--- src/rtl/regfile_pkg.sv ---
// Shared register-file types: data/index widths, the x0 index and the write-entry layout.
// Other RegisterFile32 users import these types as well.
package regfile_pkg;
    localparam int DATA_WIDTH = 32;
    localparam int ADDR_WIDTH = 5;
    localparam logic [ADDR_WIDTH-1:0] REG_ZERO = 5'd0;

    typedef struct packed {
        logic [ADDR_WIDTH-1:0] rd;
        logic [DATA_WIDTH-1:0] data;
    } writeEntry_t;
endpackage

--- src/rtl/sync_fifo.sv ---
// Small synchronous FIFO. The head entry is always visible on rdata.
// A push while full and a pop while empty are both ignored.
module sync_fifo #(
    parameter int WIDTH = 37,
    parameter int DEPTH = 4
) (
    input  logic                     clk,
    input  logic                     r,
    input  logic                     push,
    input  logic                     pop,
    input  logic [WIDTH-1:0]         wdata,
    output logic [WIDTH-1:0]         rdata,
    output logic [$clog2(DEPTH):0]   count,
    output logic                     full,
    output logic                     empty
);
    localparam int PW = $clog2(DEPTH);

    logic [WIDTH-1:0] mem [DEPTH];
    logic [PW-1:0]    wrPtr;
    logic [PW-1:0]    rdPtr;
    logic             doPush;
    logic             doPop;

    assign doPush = push && !full;
    assign doPop  = pop && !empty;
    assign full   = (count == (PW+1)'(DEPTH));
    assign empty  = (count == '0);
    assign rdata  = mem[rdPtr];

    // DEPTH is a power of two, so the pointers wrap by overflowing naturally.
    always_ff @(posedge clk) begin
        if (r) begin
            wrPtr <= '0;
            rdPtr <= '0;
            count <= '0;
        end else begin
            if (doPush) wrPtr <= wrPtr + PW'(1);
            if (doPop)  rdPtr <= rdPtr + PW'(1);
            count <= count + {{PW{1'b0}}, doPush} - {{PW{1'b0}}, doPop};
        end
    end

    always_ff @(posedge clk) begin
        if (!r && doPush) mem[wrPtr] <= wdata;
    end
endmodule

--- src/rtl/regfile_write_arbiter.sv ---
// Merges the ALU writeback and the buffered load results onto the single register-file write port.
// The ALU has priority, loads drain in acceptance order, and x0 writes are dropped.
module regfile_write_arbiter
    import regfile_pkg::*;
#(
    parameter int DATA_WIDTH = regfile_pkg::DATA_WIDTH,
    parameter int ADDR_WIDTH = regfile_pkg::ADDR_WIDTH,
    parameter int FIFO_DEPTH = 4
) (
    input  logic                  clk,
    input  logic                  r,
    input  logic                  aluValid,
    input  logic [ADDR_WIDTH-1:0] aluRd,
    input  logic [DATA_WIDTH-1:0] aluData,
    input  logic                  ldValid,
    output logic                  ldReady,
    input  logic [ADDR_WIDTH-1:0] ldRd,
    input  logic [DATA_WIDTH-1:0] ldData,
    output logic [ADDR_WIDTH-1:0] rd,
    output logic [DATA_WIDTH-1:0] dataIn,
    output logic                  writeEn,
    output logic                  pending
);
    localparam int ENTRY_W = ADDR_WIDTH + DATA_WIDTH;
    localparam int CW      = $clog2(FIFO_DEPTH) + 1;

    logic [ENTRY_W-1:0]    fifoHead;
    logic [CW-1:0]         fifoCount;
    logic                  fifoFull;
    logic                  fifoEmpty;
    logic                  ldPush;
    logic                  aluWrite;
    logic                  headWrite;
    logic [ADDR_WIDTH-1:0] headRd;
    logic [DATA_WIDTH-1:0] headData;

    // Load handshake: a transfer happens at an edge where ldValid && ldReady.
    // ldReady depends only on reset and FIFO occupancy, never on ldValid.
    assign ldReady   = !r && !fifoFull;
    assign ldPush    = ldValid && ldReady && (ldRd != ADDR_WIDTH'(REG_ZERO));
    assign aluWrite  = aluValid && (aluRd != ADDR_WIDTH'(REG_ZERO));
    assign headWrite = !aluWrite && !fifoEmpty;
    assign headRd    = fifoHead[ENTRY_W-1 -: ADDR_WIDTH];
    assign headData  = fifoHead[DATA_WIDTH-1:0];
    assign pending   = (fifoCount != '0);

    sync_fifo #(
        .WIDTH (ENTRY_W),
        .DEPTH (FIFO_DEPTH)
    ) u_loadFifo (
        .clk   (clk),
        .r     (r),
        .push  (ldPush),
        .pop   (headWrite),
        .wdata ({ldRd, ldData}),
        .rdata (fifoHead),
        .count (fifoCount),
        .full  (fifoFull),
        .empty (fifoEmpty)
    );

    // rd/dataIn keep their last written values on idle cycles.
    always_ff @(posedge clk) begin
        if (r) begin
            writeEn <= 1'b0;
            rd      <= '0;
            dataIn  <= '0;
        end else begin
            writeEn <= aluWrite || headWrite;
            if (aluWrite) begin
                rd     <= aluRd;
                dataIn <= aluData;
            end else if (headWrite) begin
                rd     <= headRd;
                dataIn <= headData;
            end
        end
    end
endmodule

--- config.mk ---
export PLATFORM = ihp-sg13g2
export DESIGN_NAME = regfile_write_arbiter
export DESIGN_NICKNAME = d
export VERILOG_FILES = /design/src/rtl/regfile_pkg.sv /design/src/rtl/sync_fifo.sv /design/src/rtl/regfile_write_arbiter.sv
export SDC_FILE = /design/constraint.sdc
export NUM_CORES = 1
export LEC_CHECK = 0
export BUFFER_PORTS_ARGS = -buffer_cell sg13g2_buf_2
export CAP_MARGIN = 20
export CORE_ASPECT_RATIO = 0.7
export CORE_MARGIN = 30
export CORE_UTILIZATION = 26
export CTS_CLUSTER_DIAMETER = 200
export CTS_CLUSTER_SIZE = 7
export DETAILED_ROUTE_END_ITERATION = 10
export REMOVE_ABC_BUFFERS = 1
export SKIP_CTS_REPAIR_TIMING = 1
export SLEW_MARGIN = 0
export SYNTH_ARGS = -nofsm -noshare
export SYNTH_HDL_FRONTEND = slang
export SYNTH_SLANG_ARGS = --single-unit
export TNS_END_PERCENT = 50
--- constraint.sdc ---
create_clock -name clk -period 3.1 [get_ports clk]
set_input_delay 0 -clock clk [delete_from_list [all_inputs] [get_ports clk]]
set_output_delay 0 -clock clk [all_outputs]
set_load 0.005 [all_outputs]
--- ihp-sg13g2_excerpts/config.mk ---
# From ihp-sg13g2/config.mk (excerpt)
# The design's config.mk overrides what is set with ?=.
export DONT_USE_CELLS += \
sg13g2_lgcp_1 \
sg13g2_sighold \
sg13g2_slgcp_1 \
sg13g2_dfrbp_2
export CORE_MARGIN ?= 17.5
export PLACE_DENSITY ?= 0.65
export MIN_ROUTING_LAYER    ?= Metal2
export MAX_ROUTING_LAYER    ?= Metal5
--- ihp-sg13g2_excerpts/tech.lef ---
# From ihp-sg13g2/lef/sg13g2_tech.lef (excerpt)
LAYER Metal2
  TYPE ROUTING ;
  DIRECTION VERTICAL ;
  PITCH 0.48 ;
  WIDTH 0.20 ;
END Metal2
LAYER Metal3
  TYPE ROUTING ;
  DIRECTION HORIZONTAL ;
  PITCH 0.42 ;
  WIDTH 0.20 ;
END Metal3
LAYER Metal4
  TYPE ROUTING ;
  DIRECTION VERTICAL ;
  PITCH 0.48 ;
  WIDTH 0.20 ;
END Metal4
LAYER Metal5
  TYPE ROUTING ;
  DIRECTION HORIZONTAL ;
  PITCH 0.42 ;
  WIDTH 0.20 ;
END Metal5
# From ihp-sg13g2/lef/sg13g2_stdcell.lef (excerpt)
SITE CoreSite
  CLASS CORE ;
  SIZE 0.48 BY 3.78 ;
END CoreSite
--- ihp-sg13g2_excerpts/setRC.tcl ---
# From ihp-sg13g2/setRC.tcl (excerpt)
# Resistance in kohm and capacitance in pF, per um of wire. Final timing uses extracted values instead.
set_layer_rc -layer Metal2 -resistance 2.53519E-03 -capacitance 1.69121E-04
set_layer_rc -layer Metal3 -resistance 1.54329E-03 -capacitance 1.82832E-04
set_layer_rc -layer Metal4 -resistance 6.31424E-04 -capacitance 1.66454E-04
set_layer_rc -layer Metal5 -resistance 6.84051E-04 -capacitance 8.57431E-05
set_wire_rc -signal -resistance 2.07259E-03 -capacitance 1.73072E-04
set_wire_rc -clock -resistance 2.48603E-03 -capacitance 1.44812E-04
--- ihp-sg13g2_excerpts/cells.lib ---
/* Excerpt of the cell library that the flow read, with its values unchanged. It holds, for a
   selection of cell families, the type with the most instances after synthesis of run 1. It also
   covers part of the worst setup path after layout of run 1. Some of that path's arcs have their
   delay table, with only the index points near the path's slews and loads. Where several tables fit
   an arc's edges, the slowest sets its delay; tables that set no delay on this path are left out.
   Further tables are examples, with their first few index points only. Everything else is left out.
   */
/* ihp-sg13g2/lib/sg13g2_stdcell_typ_1p20V_25C.lib */
library (sg13g2_stdcell_typ_1p20V_25C) {
  delay_model : table_lookup;
  capacitive_load_unit (1,pf);
  leakage_power_unit : "1pW";
  time_unit : "1ns";
  voltage_unit : "1V";
  nom_temperature : 25;
  nom_voltage : 1.2;
  operating_conditions (sg13g2_stdcell_typ_1p20V_25C) {
    process : 1;
    temperature : 25;
    voltage : 1.2;
  }
  lu_table_template (TIMING_DELAY_7x7ds1) {
    variable_1 : input_net_transition;
    variable_2 : total_output_net_capacitance;
  }
  power_lut_template (passive_POWER_7x1ds1) {
    variable_1 : input_transition_time;
  }
  cell (sg13g2_a22oi_1) {
    area : 10.8486;
    pin (Y) {
      direction : "output";
      function : "!((A1*A2)+(B1*B2))";
      timing () {
        related_pin : "B2";
        timing_sense : negative_unate;
        timing_type : combinational;
        when : "(A1 * !A2)";
        cell_rise (TIMING_DELAY_7x7ds1) {
          index_1 ("0.0186, 0.0966");
          index_2 ("0.001, 0.0234");
          values ( \
            "0.0488768, 0.181292", \
            "0.0767183, 0.216653" \
          );
        }
      }
    }
    pin (A1) {
      direction : "input";
      capacitance : 0.00310361;
    }
    pin (A2) {
      direction : "input";
      capacitance : 0.00309569;
    }
    pin (B1) {
      direction : "input";
      capacitance : 0.00303787;
    }
    pin (B2) {
      direction : "input";
      capacitance : 0.00301539;
    }
  }
  cell (sg13g2_buf_1) {
    area : 7.2576;
    cell_leakage_power : 110.317;
    pin (X) {
      direction : "output";
      function : "A";
      timing () {
        related_pin : "A";
        timing_sense : positive_unate;
        timing_type : combinational;
        cell_rise (TIMING_DELAY_7x7ds1) {
          index_1 ("0.0966, 0.174, 0.3294");
          index_2 ("0.108, 0.18, 0.3");
          values ( \
            "0.385024, 0.585176, 0.91895", \
            "0.406452, 0.606907, 0.940268", \
            "0.437829, 0.63809, 0.971759" \
          );
        }
      }
    }
    pin (A) {
      direction : "input";
      capacitance : 0.00226339;
    }
  }
  cell (sg13g2_dfrbpq_1) {
    area : 48.9888;
    cell_leakage_power : 510.516;
    pin (Q) {
      direction : "output";
      function : "IQ";
      timing () {
        related_pin : "CLK";
        timing_sense : non_unate;
        timing_type : rising_edge;
        cell_rise (TIMING_DELAY_7x7ds1) {
          index_1 ("0.0186, 0.0966, 0.174");
          index_2 ("0.0648, 0.108");
          values ( \
            "0.336742, 0.456284", \
            "0.374646, 0.494267", \
            "0.400172, 0.519756" \
          );
        }
      }
    }
    pin (CLK) {
      direction : "input";
      capacitance : 0.00276968;
      internal_power () {
        rise_power (passive_POWER_7x1ds1) {
          index_1 ("0.0186, 0.0966, 0.174");
          values ( \
            "0.0110468, 0.0106605, 0.0106869" \
          );
        }
      }
    }
    pin (D) {
      direction : "input";
      capacitance : 0.00141962;
    }
    pin (RESET_B) {
      direction : "input";
      capacitance : 0.00508666;
    }
    ff (IQ,IQN) {
      clear : "RESET_B'";
      clocked_on : "CLK";
      next_state : "D";
    }
  }
  cell (sg13g2_mux2_1) {
    area : 18.144;
    cell_leakage_power : 246.339;
    pin (X) {
      direction : "output";
      function : "(!S*A0)+(S*A1)";
    }
    pin (A0) {
      direction : "input";
      capacitance : 0.00278055;
    }
    pin (A1) {
      direction : "input";
      capacitance : 0.00288461;
    }
    pin (S) {
      direction : "input";
      capacitance : 0.00505031;
    }
  }
  cell (sg13g2_mux4_1) {
    area : 38.1024;
    pin (X) {
      direction : "output";
      function : "(A0*(!S0*!S1))+(A1*(S0*!S1))+(A2*(!S0*S1))+(A3*(S0*S1))";
      timing () {
        related_pin : "S0";
        timing_sense : negative_unate;
        timing_type : combinational;
        when : "(A2 * !A3 * S1)";
        cell_fall (TIMING_DELAY_7x7ds1) {
          index_1 ("0.174, 0.3294, 0.6408, 1.263");
          index_2 ("0.001, 0.0234");
          values ( \
            "0.259685, 0.3404", \
            "0.296848, 0.377372", \
            "0.352369, 0.433161", \
            "0.432988, 0.514317" \
          );
        }
      }
    }
    pin (A0) {
      direction : "input";
      capacitance : 0.0027824;
    }
    pin (A1) {
      direction : "input";
      capacitance : 0.00275974;
    }
    pin (A2) {
      direction : "input";
      capacitance : 0.00278105;
    }
    pin (A3) {
      direction : "input";
      capacitance : 0.00284281;
    }
    pin (S0) {
      direction : "input";
      capacitance : 0.00824878;
    }
    pin (S1) {
      direction : "input";
      capacitance : 0.00501805;
    }
  }
  cell (sg13g2_nand2_1) {
    area : 7.2576;
    cell_leakage_power : 81.2456;
    pin (Y) {
      direction : "output";
      function : "!(A*B)";
    }
    pin (A) {
      direction : "input";
      capacitance : 0.00288593;
    }
    pin (B) {
      direction : "input";
      capacitance : 0.00297812;
    }
  }
  cell (sg13g2_nor2_1) {
    area : 7.2576;
    cell_leakage_power : 82.9235;
    pin (Y) {
      direction : "output";
      function : "!(A+B)";
      timing () {
        related_pin : "B";
        timing_sense : negative_unate;
        timing_type : combinational;
        cell_fall (TIMING_DELAY_7x7ds1) {
          index_1 ("0.0186, 0.0966");
          index_2 ("0.001, 0.0234, 0.039");
          values ( \
            "0.0219387, 0.0737406, 0.108211", \
            "0.0431965, 0.119781, 0.157191" \
          );
        }
      }
    }
    pin (A) {
      direction : "input";
      capacitance : 0.00304068;
    }
    pin (B) {
      direction : "input";
      capacitance : 0.00291906;
    }
  }
}
======== Word-level counts from Yosys, hierarchy flattened ========
Memory sizes are Yosys's and may differ from the RTL's. A register that Yosys moved wholly into a read port is not among the register bits.
Index checks and enable logic that the tools add are counted.
W data, S select, Z words.
storage, ports and cells
  flip-flop bits (word level) ............. 45
  latch bits .............................. 0
  RAM bits ................................ 148
  bits in read-only memories .............. 0
  bits of input ports ..................... 78
  output and inout port bits .............. 40
  logic and storage cells ................. 38
  memories kept ........................... 1
memory list
  name            depth  width  rd ports  clocked after memory_dff  write ports  RTL line         source
  u_loadFifo.mem  4      37     1         1                         1            sync_fifo.sv:19  logic [WIDTH-1:0] mem [DEPTH];
cells by class
  add/subtract/negate cells ............... 4
  multipliers ............................. 0
  div/mod/pow operators ................... 0
  $lt $le $gt $ge ......................... 0
  equal/unequal tests ..................... 1
  shift operators ......................... 0
  muxes and demuxes ....................... 8
  bitwise logic cells ..................... 0
  reduce and logical (&&, ||, !) cells .... 18
operators with widths
  cell                   count
  $mux W32               2
  $mux W5                2
  $reduce_bool A5 Y1     2
  $logic_and A1 B1 Y1    8
  $add A2 B1 Y2 const B  2
  $logic_not A1 Y1       4
  $mux W2                2
  $add A3 B1 Y3          1
  $eq A3 B3 Y1 const B   1
  $logic_not A3 Y1       1
  $reduce_bool A3 Y1     1
  $sub A3 B1 Y3          1
  $mux W1                2
  $reduce_bool A2 Y1     1
  $logic_or A1 B1 Y1     1

======== Depth between registers and ports, before layout ========
Gate-level depths: netlist of run 1.
  word-level depth ........................ 9
  gate-level depth with buffers ........... 9

======== By module ========
Synthesis of run 1 repeated with hierarchy kept, for this count alone.
unflattened totals
  cells, all modules ...................... 639
  area, all modules ....................... 16,737.8 µm²
by module, submodules not included
  module                 instances  cells an instance  area each (µm²)
  sync_fifo              1          416                12,973.0
  regfile_write_arbiter  1          223                3,764.9

======== Worst setup path before layout of run 1 ========
Ideal clock, no wire load.
  path kind ............................... reg-to-reg
  start ................................... reg u_loadFifo.count[0]
  end ..................................... mem u_loadFifo.mem[1][17]
  arrival ................................. 1.025 ns
  required time ........................... 2.982 ns
  slack ................................... 1.957 ns
  cell stages (with the launch flop) ...... 10
  clock period less this slack ............ 1.143 ns
  path through ............................ dfrbpq_1 > buf_16 > nor2_1 > a21oi_2 > nand3_1 > or2_1 > buf_8 > buf_16 > buf_16 > mux2_1
on the way
  longest elaborated chain between the ends .. 9
ends and longest elaborated chain
  what                              RTL line                     source
  start: declaration                sync_fifo.sv:13              output logic [$clog2(DEPTH):0] count,
  start signal: assignment          sync_fifo.sv:40              count <= count + {{PW{1'b0}}, doPush} - {{PW{1'b0}}, doPop};
  $eq A3 B3 Y1                      sync_fifo.sv:27              assign full = (count == (PW+1)'(DEPTH));
  $logic_not A1 Y1                  regfile_write_arbiter.sv:39  assign ldReady = !r && !fifoFull;
  $logic_and A1 B1 Y1               regfile_write_arbiter.sv:39
  named net ldReady                 regfile_write_arbiter.sv:16  output logic ldReady,
  $logic_and A1 B1 Y1 (2 in a row)  regfile_write_arbiter.sv:40  assign ldPush = ldValid && ldReady && (ldRd != ADDR_WIDTH'(REG_ZERO));
  $logic_and A1 B1 Y1               sync_fifo.sv:25              assign doPush = push && !full;
  $logic_and A1 B1 Y1               sync_fifo.sv:45              if (!r && doPush) mem[wrPtr] <= wdata;
  $mux W1                           sync_fifo.sv:45
  $mux W1 (not written as such)     sync_fifo.sv:45
  end: declaration                  sync_fifo.sv:19
The timed path passes the listed nets, and every way through them passes these cells.

======== Use of the excerpt's cells after synthesis of run 1 ========
instances and area
  cell type                      count  area of all instances (µm²)
  dfrbpq_1                       195    9,552.8
  mux2_1                         172    3,120.8
  nor2_1                         73     529.8
  mux4_1                         37     1,409.8
  buf_1                          15     108.9
  nand2_1                        14     101.6
  a22oi_1                        2      21.7
  types not in the excerpt (24)  124    1,707.4
  total                          632    16,552.7

======== Worst setup path after layout of run 1, arc by arc ========
Loads are pin plus wire capacitance. Wire resistance can move a delay away from a plain table lookup.
start of the path
  path kind ............................... reg-to-reg
  clock arrival at the launching flip-flop .. 0.2908 ns
arc by arc
  cell type      pins    transitions  input wire delay (ns)  slew at the input (ns)  fanout  load capacitance (pF)  arc delay (ns)  arrival at the output (ns)
  dfrbpq_1       CLK->Q  rise->rise   0.0000                 0.0208                  7       0.0671                 0.3432          0.6340
  buf_1          A->X    rise->rise   0.0014                 0.2751                  8       0.1109                 0.4332          1.0686
  mux4_1         S0->X   rise->fall   0.0031                 0.4531                  1       0.0050                 0.3333          1.4051
  mux2_1         A0->X   fall->fall   0.0000                 0.0526                  1       0.0039                 0.1206          1.5258
  a22oi_1        B2->Y   fall->rise   0.0000                 0.0376                  1       0.0040                 0.0735          1.5993
  dlygate4sd3_1  A->X    rise->rise   0.0000                 0.0897                  1       0.0063                 0.4005          1.9998
  nor2_1         B->Y    rise->fall   0.0001                 0.0460                  1       0.0029                 0.0344          2.0344
at the end point
  arrival ................................. 2.0344 ns
  required time ........................... 3.2701 ns
  slack ................................... 1.2357 ns

==> results_dict.tcl, run 1 <==
set metrics [dict create \
    status "complete, but fails checks" \
    violations "max-fanout violations" \
    die_w_um 362 \
    worstPathArrival_ns 2.03 \
    synth_top_cells_by_count "dfrbpq_1, mux2_1, nor2_1" \
    ant_nets 0 \
    totalWireLength_um 34500 \
    root_buffer "buf_16" \
    clock_skew_ns 0.00685 \
    n_tap_cell 0 \
    rsz0062_at_grt "no" \
    wire_per_inst_um 31.9 \
    htree_levels 5 \
    area_growth_pct 33.9 \
    via_per_inst 5.39 \
    ios 118 \
    wl_metal4_um 147 \
    r2r_slack_ns 1.24 \
    grt_start_max_net_pins 17 \
    peakVddDrop_mv 3.05 \
    crit_slowest_cell "buf_1" \
    p_per_area_nw_per_um2 367 \
    max_freq_mhz 536 \
    relSlewSlack_pct 76.4 \
    nets 1160 \
    synth_area_leaders "dfrbpq_1, mux2_1, mux4_1, nor2_1, nor3_1" \
    yosysSeqAreaShare_pct 57.7 \
    gr-usage-all-layers_pct 4.53 \
    yosys_register_bits 195 \
    antenna_found_initial 0 \
    maxCapViolations 0 \
    critPathRequiredTime_ns 3.27 \
    layout_setup_ws_ns 1.24 \
    ys_dominant_reg_cell "dfrbpq_1" \
    vias 5836 \
    core_area_um2 62600 \
    clock_path_buffers 3 \
    worst-path-buf-inv 2 \
    routed-wl-metal3_um 17200 \
    finalPower_w 0.00814 \
    wl_metal2_um 17200 \
    cp_max_fo 8 \
    num_rows 55 \
    synthCells 632 \
    drtIter0Drc 114 \
    grt_overflow 0 \
    clk_transition_reported_paths_ns 0.02 \
    ys_types 31 \
    setup_viol_count_final 0 \
    min_path_type "primary input to register" \
    slowest_delay_ns 0.43 \
    fin_crit_sh_pct 60.1 \
    clock-sinks 195 \
    start_util_pct 26.5 \
    leakage_nw 2700 \
    netlist_area_um2 16600 \
    place.gp.congestion 0.525 \
    diodes 0 \
    clkLatencyLatePin_ns 0.29 \
    fin_crit_ns 1.86 \
    io_buffers 117 \
    ys_warn_count 1 \
    drc 0 \
    syn_area_per_cell_um2 26.2 \
    finalMaxSlewViolations 0 \
    crit_type "register to register" \
    yosys.area.top_type_share_pct 57.7 \
    grt_pass1_wl_um 49300 \
    path_cells "buf_1 -> mux4_1 -> mux2_1 -> a22oi_1 -> dlygate4sd3_1 -> nor2_1" \
    cts_buffers 49 \
    tns_ns 0 \
    tightest_slew_ns 0.592 \
    drive_gt1_share_pct 17.4 \
    synth_top_cell_by_area "dfrbpq_1" \
    dpl.hpwl_um 26100 \
    die_h_um 271 \
    synth.most_common_cell "dfrbpq_1" \
    first_pass_iters 4 \
    dieArea_um2 98000 \
    drv_fanout 1 \
    hold_viol 0 \
    cp-start-kind "register" \
    cts_tree "done" \
    first_global_vias 6308 \
    endpoint_kind "register" \
    dp_slack_ns 1.35 \
    top_layer "Metal4" \
    crit_family "buffers and inverters" \
]
==> worst reg2reg max path, stage delays in order, from the launching register on <==
cell and delay (ns):
dfrbpq_1 0.34, buf_1 0.43, mux4_1 0.34, mux2_1 0.12
a22oi_1 0.07, dlygate4sd3_1 0.40, nor2_1 0.03
==> routing by layer <==
layer	vias to the layer above	global-route usage [%]
Metal2	2630	9.52
Metal4	0	0
Metal1	3179	-
Metal3	27	8.64
Metal5	-	0
==> logic make-up after synthesis <==
family / after synthesis / synth area share, %
buffers and inverters: 54 / 5.09
XOR/XNOR: 4 / 0.351
multiplexers: 220 / 28.7
other: 1 / 0.0438
AND/OR/NAND/NOR: 136 / 6.74
flip-flops: 195 / 57.7
AO/OA/AOI/OAI: 22 / 1.37
==> state kept, by name, summed over array words and instances, names as in the netlist, named ones only <==
name / cells
u_loadFifo.mem: 148
dataIn: 32
rd: 5
u_loadFifo.count: 3
u_loadFifo.rdPtr: 2
u_loadFifo.wrPtr: 2
writeEn: 1
==> final cells by class <==
| cell class | instances | area, um2 |
|---|---|---|
| fill | 3843 | 40400 |
| sequential | 195 | 9550 |
| multi-input combinational | 382 | 6150 |
| timing repair buffer | 253 | 2780 |
| clock buffer | 49 | 2220 |
| tie | 195 | 1420 |
| inverter | 6 | 34.5 |
| clock inverter | 3 | 16.3 |
==> through the flow <==
stage / instances / utilization, % / area [um2] / hold slack (ns)
2_1_floorplan: 778 / - / 17200 / 0.0312
3_3_place_gp: 953 / 29.8 / 18700 / 0.183
3_5_place_dp: 953 / 29.8 / 18700 / 0.185
4_1_cts: 1005 / 33.4 / 20900 / -0.155
5_1_grt: 1083 / 35.4 / 22200 / 0.0262
6_report: 1083 / 35.4 / 22200 / 0.0156
==> placed cells by master (no fill, tap or decap), drive strengths merged, types with 2 or more instances in the layout <==
cell	instances
a22oi	2
nand2	14
tiehi	195
mux2	183
inv	9
nor4	3
mux4	37
dfrbpq	195
nor2	73
nor2b	3
xnor2	3
o21ai	4
buf	224
a21o	2
dlygate4sd3	78
a21oi	13
nand4	2
nand3	5
nor3	34
==> path summary, 6_finish.rpt <==
path / from / end / cells after the start
max: register / rd[4]$_SDFFE_PP0P_ / 6
min: aluData[4] / dataIn[4]$_SDFFE_PP0P_ / 3
max reg2reg: register / rd[4]$_SDFFE_PP0P_ / 6
min reg2reg: u_loadFifo.mem[2][34]$_DFFE_PP_ / u_loadFifo.mem[2][34]$_DFFE_PP_ / 2
==> where the power goes <==
part	switching [W]	internal [W]
combinational	0.000284	0.000510
clock	0.000918	0.00229
sequential	0.000150	0.00398
(Power assumes the default switching activity.)
==> run 2, diff against run 1 <==
clock period = 1.5 ns   (was 3.1 ns; I/O delays follow)
==> results_dict.tcl, run 2 (synthesis results as in run 1) <==
set metrics [dict create \
    wire_per_inst_um 31.0 \
    die_w_um 362 \
    maxCapViolations 0 \
    nFillCells 3782 \
    timing.hold.ws_ns 0.00795 \
    gr-usage-all-layers_pct 4.46 \
    cts_tree "done" \
    die_h_um 271 \
    max_freq_mhz 722 \
    routed-wl-metal3_um 17000 \
    reg2reg_from "u_loadFifo.count[0]$_SDFF_PP0_" \
    cp-start-kind "primary input" \
    drive_gt1_share_pct 19.6 \
    via_per_inst 5.30 \
    final_cell_area_um2 22500 \
    most-common-layout-cells "dfrbpq_1, tiehi, mux2_1" \
    relSlewSlack_pct 87.1 \
    grt_start_max_net_pins 17 \
    clock_skew_ns 0.00634 \
    setup_viol_count_final 0 \
    root_buffer "buf_16" \
    nets 1176 \
    top_layer "Metal4" \
    clock-sinks 195 \
    reg_top3 "u_loadFifo.mem (148), dataIn (32), rd (5)" \
    seqCellArea_um2 9550 \
    num_rows 55 \
    r2r_slack_ns 0.14 \
    vias 5820 \
    cts_buffers 49 \
    start_util_pct 26.5 \
    fin_crit_sh_pct 92.3 \
    rsz0062_at_grt "no" \
    postLayoutCoreUtil_pct 35.9 \
    hold_viol 0 \
    n_tap_cell 0 \
    drv_fanout 1 \
    tns_ns 0 \
    area_growth_pct 35.7 \
    largest_reg_flops 148 \
    status "complete, but fails checks" \
    dpl.hpwl_um 25300 \
    first_pass_iters 4 \
    worstPathArrival_ns 1.56 \
    diodes 0 \
    tightest_slew_ns 0.325 \
    drc 0 \
    totalWireLength_um 34100 \
    violations "max-fanout violations" \
    wl_metal4_um 78 \
    grt_pass1_wl_um 48300 \
    finalPower_w 0.0168 \
    clkLatencyLatePin_ns 0.30 \
    place.gp.congestion 0.529 \
    wl_metal2_um 17000 \
    startpoint "ldRd[4]" \
    htree_levels 5 \
    min_path_type "primary input to register" \
    clk_transition_reported_paths_ns 0.02 \
    endpoint_kind "register" \
    leakage_nw 2700 \
    core_area_um2 62600 \
    grt_overflow 0 \
    first_global_vias 6398 \
    p_per_area_nw_per_um2 749 \
    min_path_cells 3 \
    crit_type "primary input to register" \
    cp_max_fo 8 \
    critPathRequiredTime_ns 1.67 \
    ant_nets 0 \
    io_buffers 117 \
    setup.worst_path.end "u_loadFifo.mem[3][20]$_DFFE_PP_" \
    reg2reg_depth 7 \
    fin_crit_ns 1.38 \
    top_register "u_loadFifo.mem" \
    antenna_found_initial 0 \
    finalMaxSlewViolations 0 \
    multiInputGateArea_um2 6150 \
    clock_path_buffers 3 \
    peakVddDrop_mv 10.3 \
    drtIter0Drc 164 \
    dieArea_um2 98000 \
    r2r_end "rd[4]$_SDFFE_PP0P_" \
    place_area_um2 18900 \
    ios 118 \
]
-- run 2: changes by cell type in the layout (fill, tap and decap cells not counted) --
cell,change
buf_4,+7
buf_1,-12
dlygate4sd3_1,+1
buf_2,+14
buf_8,+6
-- run 2: stage by stage --
| step | worst slack [ns] | std cells |
|---|---|---|
| final | 0.116 | 1099 |
| after detailed placement | 0.141 | 968 |
| after global placement | 0.162 | 968 |
| after global routing | 0.00720 | 1099 |
| after floorplan | -1.04 | 778 |
| after CTS | 0.0971 | 1020 |
-- run 2: area by class of cell --
class,instances,share of cell area [%]
Sequential cell,195,42.5
Clock inverter,3,0.0727
Tie cell,195,6.30
Multi-Input combinational cell,382,27.4
Clock buffer,49,9.89
Inverter,6,0.153
Timing Repair Buffer,269,13.7
-- run 2: worst max-delay path, cell delays in order --
cell and delay [ns]:
dlygate4sd3_1 0.35, buf_2 0.12, nor4_2 0.06, a21oi_2 0.16, nand4_1 0.34, buf_4 0.20
buf_2 0.16, mux2_1 0.16
-- run 2: how the worst min path moves through the flow --
stage | startpoint | endpoint
3_3_place_gp | aluRd[1] | rd[1]$_SDFFE_PP0P_
3_5_place_dp | aluRd[3] | rd[3]$_SDFFE_PP0P_
2_1_floorplan | r | ldReady
6_report | r | dataIn[28]$_SDFFE_PP0P_
4_1_cts | aluRd[3] | rd[3]$_SDFFE_PP0P_
5_1_grt | r | dataIn[28]$_SDFFE_PP0P_
-- run 2: power by group --
part           internal (W)  switching, W
logic               0.00108      0.000590
clock network       0.00474       0.00188
registers           0.00823      0.000307
-- run 2: routing by layer --
layer	GRT usage [%]	vias up
Metal2	9.48	2594
Metal3	8.45	14
Metal1	-	3212
Metal4	0	0
Metal5	0	-
